===== src/rtl/alu_share_arbiter.sv =====
// Two-requester arbiter time-sharing one external combinational ALU.
// Each requester owns a one-entry registered response slot; stalls feed a saturating counter.

module alu_share_slot (
  input  logic        i_clk,
  input  logic        i_rst,
  input  logic        i_grant,
  input  logic        i_ready,
  input  logic [31:0] i_result,
  input  logic        i_eq,
  input  logic        i_slt,
  output logic        o_valid,
  output logic [31:0] o_result,
  output logic        o_eq,
  output logic        o_slt
);
  logic        r_valid;
  logic [33:0] r_pay;

  // A grant wins over a drain so the slot can empty and refill in one cycle.
  always_ff @(posedge i_clk) begin
    if (i_rst) begin
      r_valid <= 1'b0;
      r_pay   <= '0;
    end else if (i_grant) begin
      r_valid <= 1'b1;
      r_pay   <= {i_result, i_eq, i_slt};
    end else if (i_ready) begin
      r_valid <= 1'b0;
    end
  end

  assign o_valid  = r_valid;
  assign o_result = r_pay[33:2];
  assign o_eq     = r_pay[1];
  assign o_slt    = r_pay[0];
endmodule

module alu_share_arbiter #(
  parameter int RR_EN = 1,
  parameter int CNT_W = 16
) (
  input  logic             i_clk,
  input  logic             i_rst,
  input  logic             i_req0_valid,
  output logic             o_req0_ready,
  input  logic [2:0]       i_req0_opsel,
  input  logic             i_req0_sub,
  input  logic             i_req0_unsigned,
  input  logic             i_req0_arith,
  input  logic [31:0]      i_req0_op1,
  input  logic [31:0]      i_req0_op2,
  input  logic             i_req1_valid,
  output logic             o_req1_ready,
  input  logic [2:0]       i_req1_opsel,
  input  logic             i_req1_sub,
  input  logic             i_req1_unsigned,
  input  logic             i_req1_arith,
  input  logic [31:0]      i_req1_op1,
  input  logic [31:0]      i_req1_op2,
  output logic             o_rsp0_valid,
  input  logic             i_rsp0_ready,
  output logic [31:0]      o_rsp0_result,
  output logic             o_rsp0_eq,
  output logic             o_rsp0_slt,
  output logic             o_rsp1_valid,
  input  logic             i_rsp1_ready,
  output logic [31:0]      o_rsp1_result,
  output logic             o_rsp1_eq,
  output logic             o_rsp1_slt,
  output logic [2:0]       o_alu_opsel,
  output logic             o_alu_sub,
  output logic             o_alu_unsigned,
  output logic             o_alu_arith,
  output logic [31:0]      o_alu_op1,
  output logic [31:0]      o_alu_op2,
  input  logic [31:0]      i_alu_result,
  input  logic             i_alu_eq,
  input  logic             i_alu_slt,
  output logic [CNT_W-1:0] o_conflict_cnt
);
  localparam int NUM_REQ = 2;

  typedef struct packed {
    logic [2:0]  opsel;
    logic        sub;
    logic        uns;
    logic        arith;
    logic [31:0] op1;
    logic [31:0] op2;
  } req_t;

  req_t [NUM_REQ-1:0]        w_req;
  req_t                      w_alu;
  logic [NUM_REQ-1:0]        w_vld;
  logic [NUM_REQ-1:0]        w_rsp_rdy;
  logic [NUM_REQ-1:0]        w_rsp_vld;
  logic [NUM_REQ-1:0]        w_avail;
  logic [NUM_REQ-1:0]        w_elig;
  logic [NUM_REQ-1:0]        w_grant;
  logic [NUM_REQ-1:0][31:0]  w_rsp_res;
  logic [NUM_REQ-1:0]        w_rsp_eq;
  logic [NUM_REQ-1:0]        w_rsp_slt;
  logic                      w_stall;
  logic                      r_last;
  logic [CNT_W-1:0]          r_cnt;

  assign w_req[0]  = '{i_req0_opsel, i_req0_sub, i_req0_unsigned, i_req0_arith,
                       i_req0_op1, i_req0_op2};
  assign w_req[1]  = '{i_req1_opsel, i_req1_sub, i_req1_unsigned, i_req1_arith,
                       i_req1_op1, i_req1_op2};
  assign w_vld     = {i_req1_valid, i_req0_valid};
  assign w_rsp_rdy = {i_rsp1_ready, i_rsp0_ready};
  assign w_avail   = ~w_rsp_vld | w_rsp_rdy;
  assign w_elig    = w_vld & w_avail;

  // On a tie, r_last names the previous winner; the other side goes next.
  always_comb begin
    w_grant = '0;
    case (w_elig)
      2'b01:   w_grant = 2'b01;
      2'b10:   w_grant = 2'b10;
      2'b11:   w_grant = (RR_EN != 0 && !r_last) ? 2'b10 : 2'b01;
      default: w_grant = '0;
    endcase
  end

  always_comb begin
    w_alu = '0;
    if (w_grant[1])      w_alu = w_req[1];
    else if (w_grant[0]) w_alu = w_req[0];
  end

  assign o_alu_opsel    = w_alu.opsel;
  assign o_alu_sub      = w_alu.sub;
  assign o_alu_unsigned = w_alu.uns;
  assign o_alu_arith    = w_alu.arith;
  assign o_alu_op1      = w_alu.op1;
  assign o_alu_op2      = w_alu.op2;

  assign o_req0_ready = w_grant[0];
  assign o_req1_ready = w_grant[1];
  assign w_stall      = |(w_vld & ~w_grant);

  always_ff @(posedge i_clk) begin
    if (i_rst) begin
      r_last <= 1'b1;
      r_cnt  <= '0;
    end else begin
      if (|w_grant) r_last <= w_grant[1];
      if (w_stall && r_cnt != {CNT_W{1'b1}}) r_cnt <= r_cnt + CNT_W'(1);
    end
  end

  assign o_conflict_cnt = r_cnt;

  for (genvar g = 0; g < NUM_REQ; g++) begin : g_slot
    alu_share_slot u_slot (
      .i_clk    (i_clk),
      .i_rst    (i_rst),
      .i_grant  (w_grant[g]),
      .i_ready  (w_rsp_rdy[g]),
      .i_result (i_alu_result),
      .i_eq     (i_alu_eq),
      .i_slt    (i_alu_slt),
      .o_valid  (w_rsp_vld[g]),
      .o_result (w_rsp_res[g]),
      .o_eq     (w_rsp_eq[g]),
      .o_slt    (w_rsp_slt[g])
    );
  end

  assign o_rsp0_valid  = w_rsp_vld[0];
  assign o_rsp0_result = w_rsp_res[0];
  assign o_rsp0_eq     = w_rsp_eq[0];
  assign o_rsp0_slt    = w_rsp_slt[0];
  assign o_rsp1_valid  = w_rsp_vld[1];
  assign o_rsp1_result = w_rsp_res[1];
  assign o_rsp1_eq     = w_rsp_eq[1];
  assign o_rsp1_slt    = w_rsp_slt[1];
endmodule


===== config.mk =====
export PLATFORM = asap7
export DESIGN_NAME = alu_share_arbiter
export DESIGN_NICKNAME = d
export VERILOG_FILES = /design/src/rtl/alu_share_arbiter.sv
export SDC_FILE = /design/constraint.sdc
export NUM_CORES = 1
export LEC_CHECK = 0
export BUFFER_PORTS_ARGS = -buffer_cell BUFx3_ASAP7_75t_R
export CAP_MARGIN = 20
export CORE_UTILIZATION = 35
export CORNER = BC
export DETAILED_ROUTE_END_ITERATION = 10
export MAX_ROUTING_LAYER = M5
export PLACE_DENSITY_LB_ADDON = 0.12
export SYNTH_ARGS = -nofsm -noshare
export SYNTH_HDL_FRONTEND = slang
export SYNTH_HIERARCHICAL = 1
export SYNTH_MINIMUM_KEEP_SIZE = 0
export SYNTH_SLANG_ARGS = --single-unit

===== constraint.sdc =====
# times in ps, capacitances in fF
create_clock -name i_clk -period 280 [get_ports i_clk]
set_clock_uncertainty 10 [all_clocks]
set_input_delay 56 -clock i_clk [delete_from_list [all_inputs] [get_ports i_clk]]
set_output_delay 56 -clock i_clk [all_outputs]
set_load 1 [all_outputs]

# Word-level counts from Yosys, hierarchy flattened
# Cells that the tools add are included.
[classes]
bitwise_logic = 5
n_mux = 8
reduce_logical = 5
addsub = 1
n_eq_ne = 4
[ops]
columns = ["cell", "count"]
rows = [
  ["$mux W70", 2],
  ["$add A16 B1 Y16 const B", 1],
  ["$ne A16 B16 Y1 const B", 1],
  ["$pmux W2 S3", 1],
  ["$and A2 B2 Y2", 2],
  ["$eq A2 B2 Y1 const B", 2],
  ["$mux W1", 4],
  ["$not A2 Y2", 2],
  ["$reduce_bool A2 Y1", 2],
  ["$reduce_or A2 Y1", 2],
  ["$eq A2 B1 Y1 const B", 1],
  ["$mux W2", 1],
  ["$or A2 B2 Y2", 1],
  ["$logic_and A1 B1 Y1", 1],
]
[totals]
in_bits = 180
reg_bits = 87
wordCells = 29
output_inout_bits = 158

# Logic depth before layout (Yosys ltp)
# Gate-level depths: netlist (run 1).
[logic_depth]
ltp_word = 9
ltp_mapped = 11
depth_no_buf = 7

# Hierarchy
# Netlist (run 1), hierarchy kept.
[modules_own_cells]
columns = ["module", "seq_area_each_um2", "cells_per_inst", "area_per_inst_um2", "instances"]
rows = [
  ["alu_share_slot", 10.206, 186, 22.716, 2],
  ["alu_share_arbiter", 4.957, 195, 24.130, 1],
]

# Least setup slack after synthesis (run 1)
# No wires, ideal clock.
[synth_timing]
path_type = "register to register"
startpoint = "register g_slot[1].u_slot.r_valid"
endpoint = "register g_slot[0].u_slot.r_pay[22]"
arrival_ps = 203.0
stages_incl_launch_ff = 12
slack_ps = 51.9
setup_ps = 15.1
required_time_ps = 254.9
synth_period_minus_slack_ps = 228.1
cell_sequence = "DFFHQNx1 INVx1 INVx1 OA21x2 AND2x2 NOR2x1 BUFx2 BUFx6f BUFx12f BUFx12f NOR2x1 OA21x2"
[synth_via]
elab_chain_len = 5
word_cells_on_any_way = 7
cone_classes = "eq/ne: 3; mux: 1; bitwise: 3"
[synth_lines]
columns = ["item", "line_no", "text"]
rows = [
  ["start: declaration", "17", "logic r_valid;"],
  ["start signal: assignment", "23", "r_valid <= 1'b0;"],
  ["start signal: assignment", "26", "r_valid <= 1'b1;"],
  ["start signal: assignment", "29", "r_valid <= 1'b0;"],
  ["$not A2 Y2 (*)", "114", "assign w_avail = ~w_rsp_vld | w_rsp_rdy;"],
  ["$or A2 B2 Y2 (*)", "114", ""],
  ["$and A2 B2 Y2 (*)", "115", "assign w_elig = w_vld & w_avail;"],
  ["$eq A2 B2 Y1 / $eq A2 B1 Y1 (equally long branches)", "120", "case (w_elig)"],
  ["$pmux W2 S3 (*)", "120", ""],
  ["named net o_req0_ready", "46", "output logic o_req0_ready,"],
  ["end signal: assignment", "27", "r_pay <= {i_result, i_eq, i_slt};"],
  ["end: declaration", "18", "logic [33:0] r_pay;"],
]
# Mark *: on every way through the listed nets, which the timed path passes. The rest lies on a longest branch.
# A chain may end at the register's enable or synchronous reset.

# Worst setup path after layout (run 1)
[layout_timing]
startpoint = "register g_slot[1].u_slot.r_valid"
endpoint = "output port o_alu_op1[25]"
[layout_via]
elab_chain_len = 7
word_cells_on_any_way = 9
cone_classes = "eq/ne: 3; mux: 3; bitwise: 3"
[layout_lines]
columns = ["item", "line_no", "text"]
rows = [
  ["$not A2 Y2 (*)", "114", ""],
  ["$or A2 B2 Y2 (*)", "114", ""],
  ["$and A2 B2 Y2 (*)", "115", ""],
  ["$eq A2 B2 Y1 / $eq A2 B1 Y1 (equally long branches)", "120", ""],
  ["$pmux W2 S3 (*)", "120", ""],
  ["$mux W70", "131", "else if (w_grant[0]) w_alu = w_req[0];"],
  ["$mux W70 (*)", "130", "if (w_grant[1]) w_alu = w_req[1];"],
  ["end: declaration", "75", "output logic [31:0] o_alu_op1,"],
]
# Every way passes the cells marked *; elsewhere a longest branch is shown, timed or not.

==> results of run 1 <==
==> power by group <==
part	leakage [nW]	internal [mW]	switching [mW]	total (mW)
clock	2.00	0.213	0.162	0.375
sequential	14.2	0.500	0.0205	0.521
combinational	53.1	0.257	0.157	0.413
==> sequential cells by signal (all words and copies together), names as in the netlist <==
name / count
r_last: 1
o_conflict_cnt: 16
g_slot.u_slot/o_valid: 2
g_slot.u_slot/r_pay: 68
==> cell type report <==
cell class                      count  area, sq um  area share (%)
Clock buffer                       15         2.29            2.17
Multi-Input combinational cell    348         36.8            34.9
Inverter                           94         4.13            3.91
Sequential cell                    87         25.4            24.0
Timing Repair Buffer              376         33.9            32.2
Tap cell                          102         2.97            2.82
==> final timing paths <==
path / to / slack, ps
worst min register to register: o_conflict_cnt[15] / 29
worst max-delay path: o_alu_op1[25] / -17
worst max register to register: g_slot[1].u_slot/r_pay[21] / 37
worst min-delay path: o_conflict_cnt[15] / 12
==> cells by family after synthesis <==
family	synth area share, %
DFF	36.5
buffers and inverters	11.6
AOI/OAI and AO/OA	27.8
and+or+nand+nor	24.1
==> worst max-delay path: stages, from the launching register on <==
cell and delay (ps):
DFFHQNx1 41, INVx1 10, INVx1 10, OA21x2 19, AND2x4 16, NOR2x2 12, BUFx6f 17, BUFx6f 12
BUFx6f 13, AO22x2 18, BUFx3 13
==> layout by cell type, fill, tap and decap left out, types with 2 or more instances in the layout <==
cell,Yosys,layout
OR4x1,2,2
BUFx2,21,3
AOI21x1,4,4
OR5x1,3,3
NOR3x1,2,2
OR3x1,4,4
NOR2x1,76,75
AO21x2,1,2
AO22x1,70,36
OA21x2,74,75
NAND3x1,2,2
AO21x1,10,9
OA211x2,2,2
AND5x1,2,2
BUFx4,0,9
AND4x1,2,2
AO22x2,0,34
BUFx3,11,359
INVx1,94,93
BUFx24,0,2
AND3x2,3,3
AND2x2,70,69
DFFHQNx1,87,87
BUFx6f,3,15
AND3x1,5,5
OR4x2,3,3
OR2x2,3,3
==> routing by layer <==
metal / vias up / GRT usage [%] / routed length (microns)
M1: 2561 / - / -
M2: 3239 / 22.6 / 885
M3: 525 / 17.4 / 913
M4: 219 / 6.63 / 339
M5: 0 / 6.27 / 247
M6: 0 / - / 0
M7: - / - / 0
==> through the flow <==
step | setup TNS [ps] | instances | utilization (%)
2_1_floorplan | 0 | 567 | -
3_3_place_gp | 0 | 979 | 51.4
3_5_place_dp | 0 | 979 | 51.4
4_1_cts | -339 | 1013 | 53.9
5_1_grt | -1494 | 1022 | 54.6
6_report | -899 | 1022 | 54.6
==> timing repair <==
action                                  in CTS  in global routing
pin swaps                                    4                 15
setup buffers                               14                  7
endpoints found under the setup margin      70                 72
gates cloned                                 5                  5
hold buffers                                 0                  0
resized for setup                           36                 27
==> results.md, run 1 <==
- Pwr per Cell Area: roughly 12000 mW/mm^2
- Period utilization: 106%
- WS Path Type: flip-flop to output port
- Fraction of layout cells with a size suffix above 1: roughly 64%
- Overall power: around 1.3 mW
- Post-route cell area: around 110 sq um
- Maxcap violations: 0
- Mean Syn Cell Area: roughly 0.12 sq um
- Largest net degree at the start of global routing: between 50 and 60
- Worst hold stages: 2
- CP Launch Point: g_slot[1].u_slot/o_valid
- H-tree Lvls: 3
- Critical-path maximum fanout: 5
- Fin worst setup slack: -16.9 ps
- Post-synth top flop: DFFHQNx1
- Failing checks: negative setup slack
- Sequential fraction of the synthesis area: about 36%
- Max VDD drop: about 4.3 mV
- Post-Syn Instances: ~570
- R2R cell count: 10
- Filler Cell Count: 1046
- Min cycle time layout: 297 ps
- Core Rows: 51
- Yosys reg bits: slightly below 90
- Routability Congestion: approximately 0.7
- Max-slew violation count: 0
- ANT nets after route: 0
- PortBufs: 337
- Final HPWL DP: roughly 1800 microns
- Root Buffer Master: BUFx4
- Clk pin slew, worst setup/hold paths: 20 ps
- Final setup viols: 70
- Sink Count: 87
- Ant. Diodes: 0
- Syn nets: about 750
- # IOs: roughly 340
- Die area: 259 sq um
- DR iter-0 viols: 63
- FMAX: 3.37 GHz
- Cell taking the most area after synthesis: DFFHQNx1
- Distinct cells, synth: 34
- GRT Total Usage: 13.8%
- Worst slew pin tran: between 80 and 90 ps
- Top-count cell post-synth: INVx1
- Unrepaired setup endpoints after global routing: true
- Average wire per standard cell: 2.33 microns
- DP Worst Slack: between 15 and 20 ps
- Yosys Warn Count: 34
- Worst skew pair latency: between 40 and 50 ps
- Worst hold path class: primary input to flip-flop
- WHS: 11.5 ps
- Nature of the critical path startpoint: flip-flop
- Leakage: between 60 and 70 nW
- Die width: ~16 microns
- Critical path data required time: approximately 210 ps
- Crit Reg-Reg Startpoint: g_slot[1].u_slot/o_valid
- Vias per inst: about 6.4
- First-pass GRT wire length: between 3000 and 4000 microns
- Layout area overhead: 51.7%
- Die height: 16.1 microns
- Post-synth top area share: between 30% and 40%
- Post-synth ARST share: 0%
- CP Data Arrival Time: about 230 ps
- Vias in the first global route: about 6400
- Nets@finish: between 1000 and 1500
- # DRC: 0
- CP endpoint kind: output port
- CTS tree: done
- Main area contributors after synthesis: DFFHQNx1 (36%), AO22x1 (13%), OA21x2 (11%)
- Min-delay src: i_rst
- TritonCTS buffer count: 9
- Vias after detailed routing: roughly 6500
- Outcome: complete, but fails checks
- Worst-case clock buffer depth: 2
- Commonest cells post-synth: INVx1 (94), DFFHQNx1 (87), NOR2x1 (76)
- Starting Density: about 36%
- Fin. Hold Viols: 0
- Remaining global-route overflow: 0
- Core area: about 190 sq um
- Drt first pass iters: 4
- Cell Area, Placed: 99.4 sq um
- Mapped Area: 69.6 sq um
- Max-slew headroom: a little under three quarters
- Final Routed Wirelength: roughly 2400 microns
(Power assumes the default switching activity.)
==> run 2, diff against run 1 <==
Settings changed: CELL_PAD_IN_SITES_DETAIL_PLACEMENT set to 0, CELL_PAD_IN_SITES_GLOBAL_PLACEMENT set to 1, CORE_UTILIZATION 35 to 32, GPL_ROUTABILITY_DRIVEN set to 0, PLACE_DENSITY set to 0.84, PLACE_DENSITY_LB_ADDON 0.12 to unset.
==> results.md, run 2 (synthesized netlist as in run 1, its figures left out) <==
- Failing checks: negative setup slack
- Pwr per Cell Area: 11700 mW/mm^2 (-5.6%)
- Max VDD drop: 4.49 mV (+5.5%)
- Period utilization: 103% (-2.7 points)
- Die height: 16.7 microns (+4.0%)
- Leakage: 67.3 nW (-2.9%)
- Drt first pass iters: 3 (-1)
- First-pass GRT wire length: 3380 microns (-2.8%)
- GRT Total Usage: 12.4% (-1.3 points)
- Final Routed Wirelength: 2310 microns (-3.4%)
- Remaining global-route overflow: 0 (unchanged)
- Commonest non-fill, non-tap cells in the layout: BUFx3 (355), INVx1 (93), DFFHQNx1 (87)
- Worst hold stages: 2 (unchanged)
- TritonCTS buffer count: 9 (unchanged)
- Post-route cell area: 104 sq um (-1.5%)
- Min cycle time layout: 289 ps (-7.46 ps)
- DR iter-0 viols: 149 (+140%)
- Largest register FFs: 68 (unchanged)
- Core area: 214 sq um (+11%)
- Hold Buf Count CTS: 0 (unchanged)
- Average wire per standard cell: 2.26 microns (-3.0%)
- Max-slew headroom: 71.7% (-0.31 points)
- Worst slew pin tran: 90.6 ps (+0.995 ps)
- Core Rows: 54 (+5.9%)
- WS Path Type: flip-flop to output port
- Nature of the critical path startpoint: flip-flop
- Nets@finish: 1085 (-1.0%)
- Largest Register: g_slot.u_slot/r_pay
- Maxcap violations: 0 (unchanged)
- Largest net degree at the start of global routing: 36 (-32%)
- CTS tree: done
- Commonest non-fill, non-tap cell in the layout: BUFx3
- Final setup viols: 70 (unchanged)
- Setup TNS: -463 ps (+436 ps)
- Layout area overhead: 49.5%
- Worst skew pair latency: 48 ps (about the same)
- Die area: 280 sq um (+8.2%)
- Die width: 16.7 microns (+4.0%)
- Fin worst setup slack: -9.48 ps (+7.46 ps)
- CP Data Arrival Time: 223 ps (-7 ps)
- ANT nets after route: 0 (unchanged)
- R2R cell count: 10 (unchanged)
- Max-slew violation count: 0 (unchanged)
- # IOs: 338 (unchanged)
- PortBufs: 337 (unchanged)
- Overall power: 1.22 mW (-7.0%)
- # DRC: 0 (unchanged)
- FMAX: 3.45 GHz (+2.6%)
- Worst hold path class: primary input to flip-flop
- Clk pin slew, worst setup/hold paths: 21 ps (about the same)
- Fraction of layout cells with a size suffix above 1: 61.9% (-2.3 points)
- Starting Density: 32.5% (-3.5 points)
- Final HPWL DP: 1830 microns (+0.19%)
- Root Buffer Master: BUFx4
- Unrepaired setup endpoints after global routing: true
- Vias after detailed routing: 6405 (-2.1%)
- Vias per inst: 6.29 (-1.7%)
- Ant. Diodes: 0 (unchanged)
- Worst-case clock buffer depth: 2 (unchanged)
- Outcome: complete, but fails checks
- CP endpoint kind: output port
- H-tree Lvls: 3 (unchanged)
- Vias in the first global route: 6044 (-5.1%)
- Fin. Hold Viols: 0 (unchanged)
- Critical path data required time: 214 ps (about the same)
- Sink Count: 87 (unchanged)
- Critical-path maximum fanout: 19 (+14)
- Cell Area, Placed: 99.8 sq um (+0.32%)
- Filler Cell Count: 1156 (+11%)
run 2: cell types whose count changed in the layout (fill, tap and decap cells not counted), sizes merged:
cell / previous run / this run
INV: 94 / 98
OA21: 75 / 74
CKINVDC: 0 / 1
BUF: 391 / 377
run 2: repair_timing:
action / 4_1_cts / 5_1_grt
setup buffers: 15 / 1
pin swaps: 12 / 3
cloned: 3 / 0
resized for setup: 33 / 1
setup endpoints to repair: 71 / 71
run 2: critical path, stage by stage, from the launching register on:
cell      delay (ps)
DFFHQNx1          42
INVx1             10
INVx1              9
OA21x2            18
AND2x4            16
NOR2x2            17
BUFx12f           20
AO22x1            22
BUFx3             14
run 2: worst paths after layout:
path / startpoint / end / slack [ps]
setup / recovery: g_slot[1].u_slot/o_valid / o_alu_op2[18] / -9
hold / removal: i_rst / o_conflict_cnt[15] / 11
setup reg to reg: g_slot[1].u_slot/o_valid / g_slot[0].u_slot/r_pay[18] / 33
hold reg to reg: o_conflict_cnt[15] / o_conflict_cnt[15] / 29
run 2: report_power, final:
part	total, mW	leakage (nW)	switching [mW]	internal [mW]
clock	0.301	1.36	0.177	0.123
combinational	0.397	51.8	0.151	0.246
sequential	0.520	14.2	0.0200	0.500
total	1.22	67.3	0.348	0.869
run 2: metal layers:
metal  routed length [microns]  track usage (%)  vias to the layer above
M7                           0                -                        -
M5                         264             5.69                        0
M3                         770             13.6                      508
M6                           0                -                        0
M1                           -                -                     2538
M2                         921             22.5                     3121
M4                         349             6.51                      238
run 2: through the flow:
step	cells	hold slack, ps	worst slack, ps	util, %
global placement	986	28.5	18.7	46.6
global route	1018	9.20	-19.1	48.5
CTS	1020	8.98	-8.88	48.6
detailed placement	986	29.8	18.8	46.6
floorplan	567	27.4	51.9	-
finish	1018	11.5	-9.48	48.5
run 2: area by class of cell:
| type | count | area [sq um] | area share [%] |
|---|---|---|---|
| flip-flops and latches | 87 | 25.4 | 24.4 |
| repair buffers | 366 | 32.9 | 31.6 |
| clock inverters | 5 | 0.685 | 0.659 |
| multi-input cells | 347 | 36.5 | 35.1 |
| inverters | 94 | 4.13 | 3.97 |
| clock buffers | 11 | 1.27 | 1.22 |
| well taps | 108 | 3.15 | 3.03 |
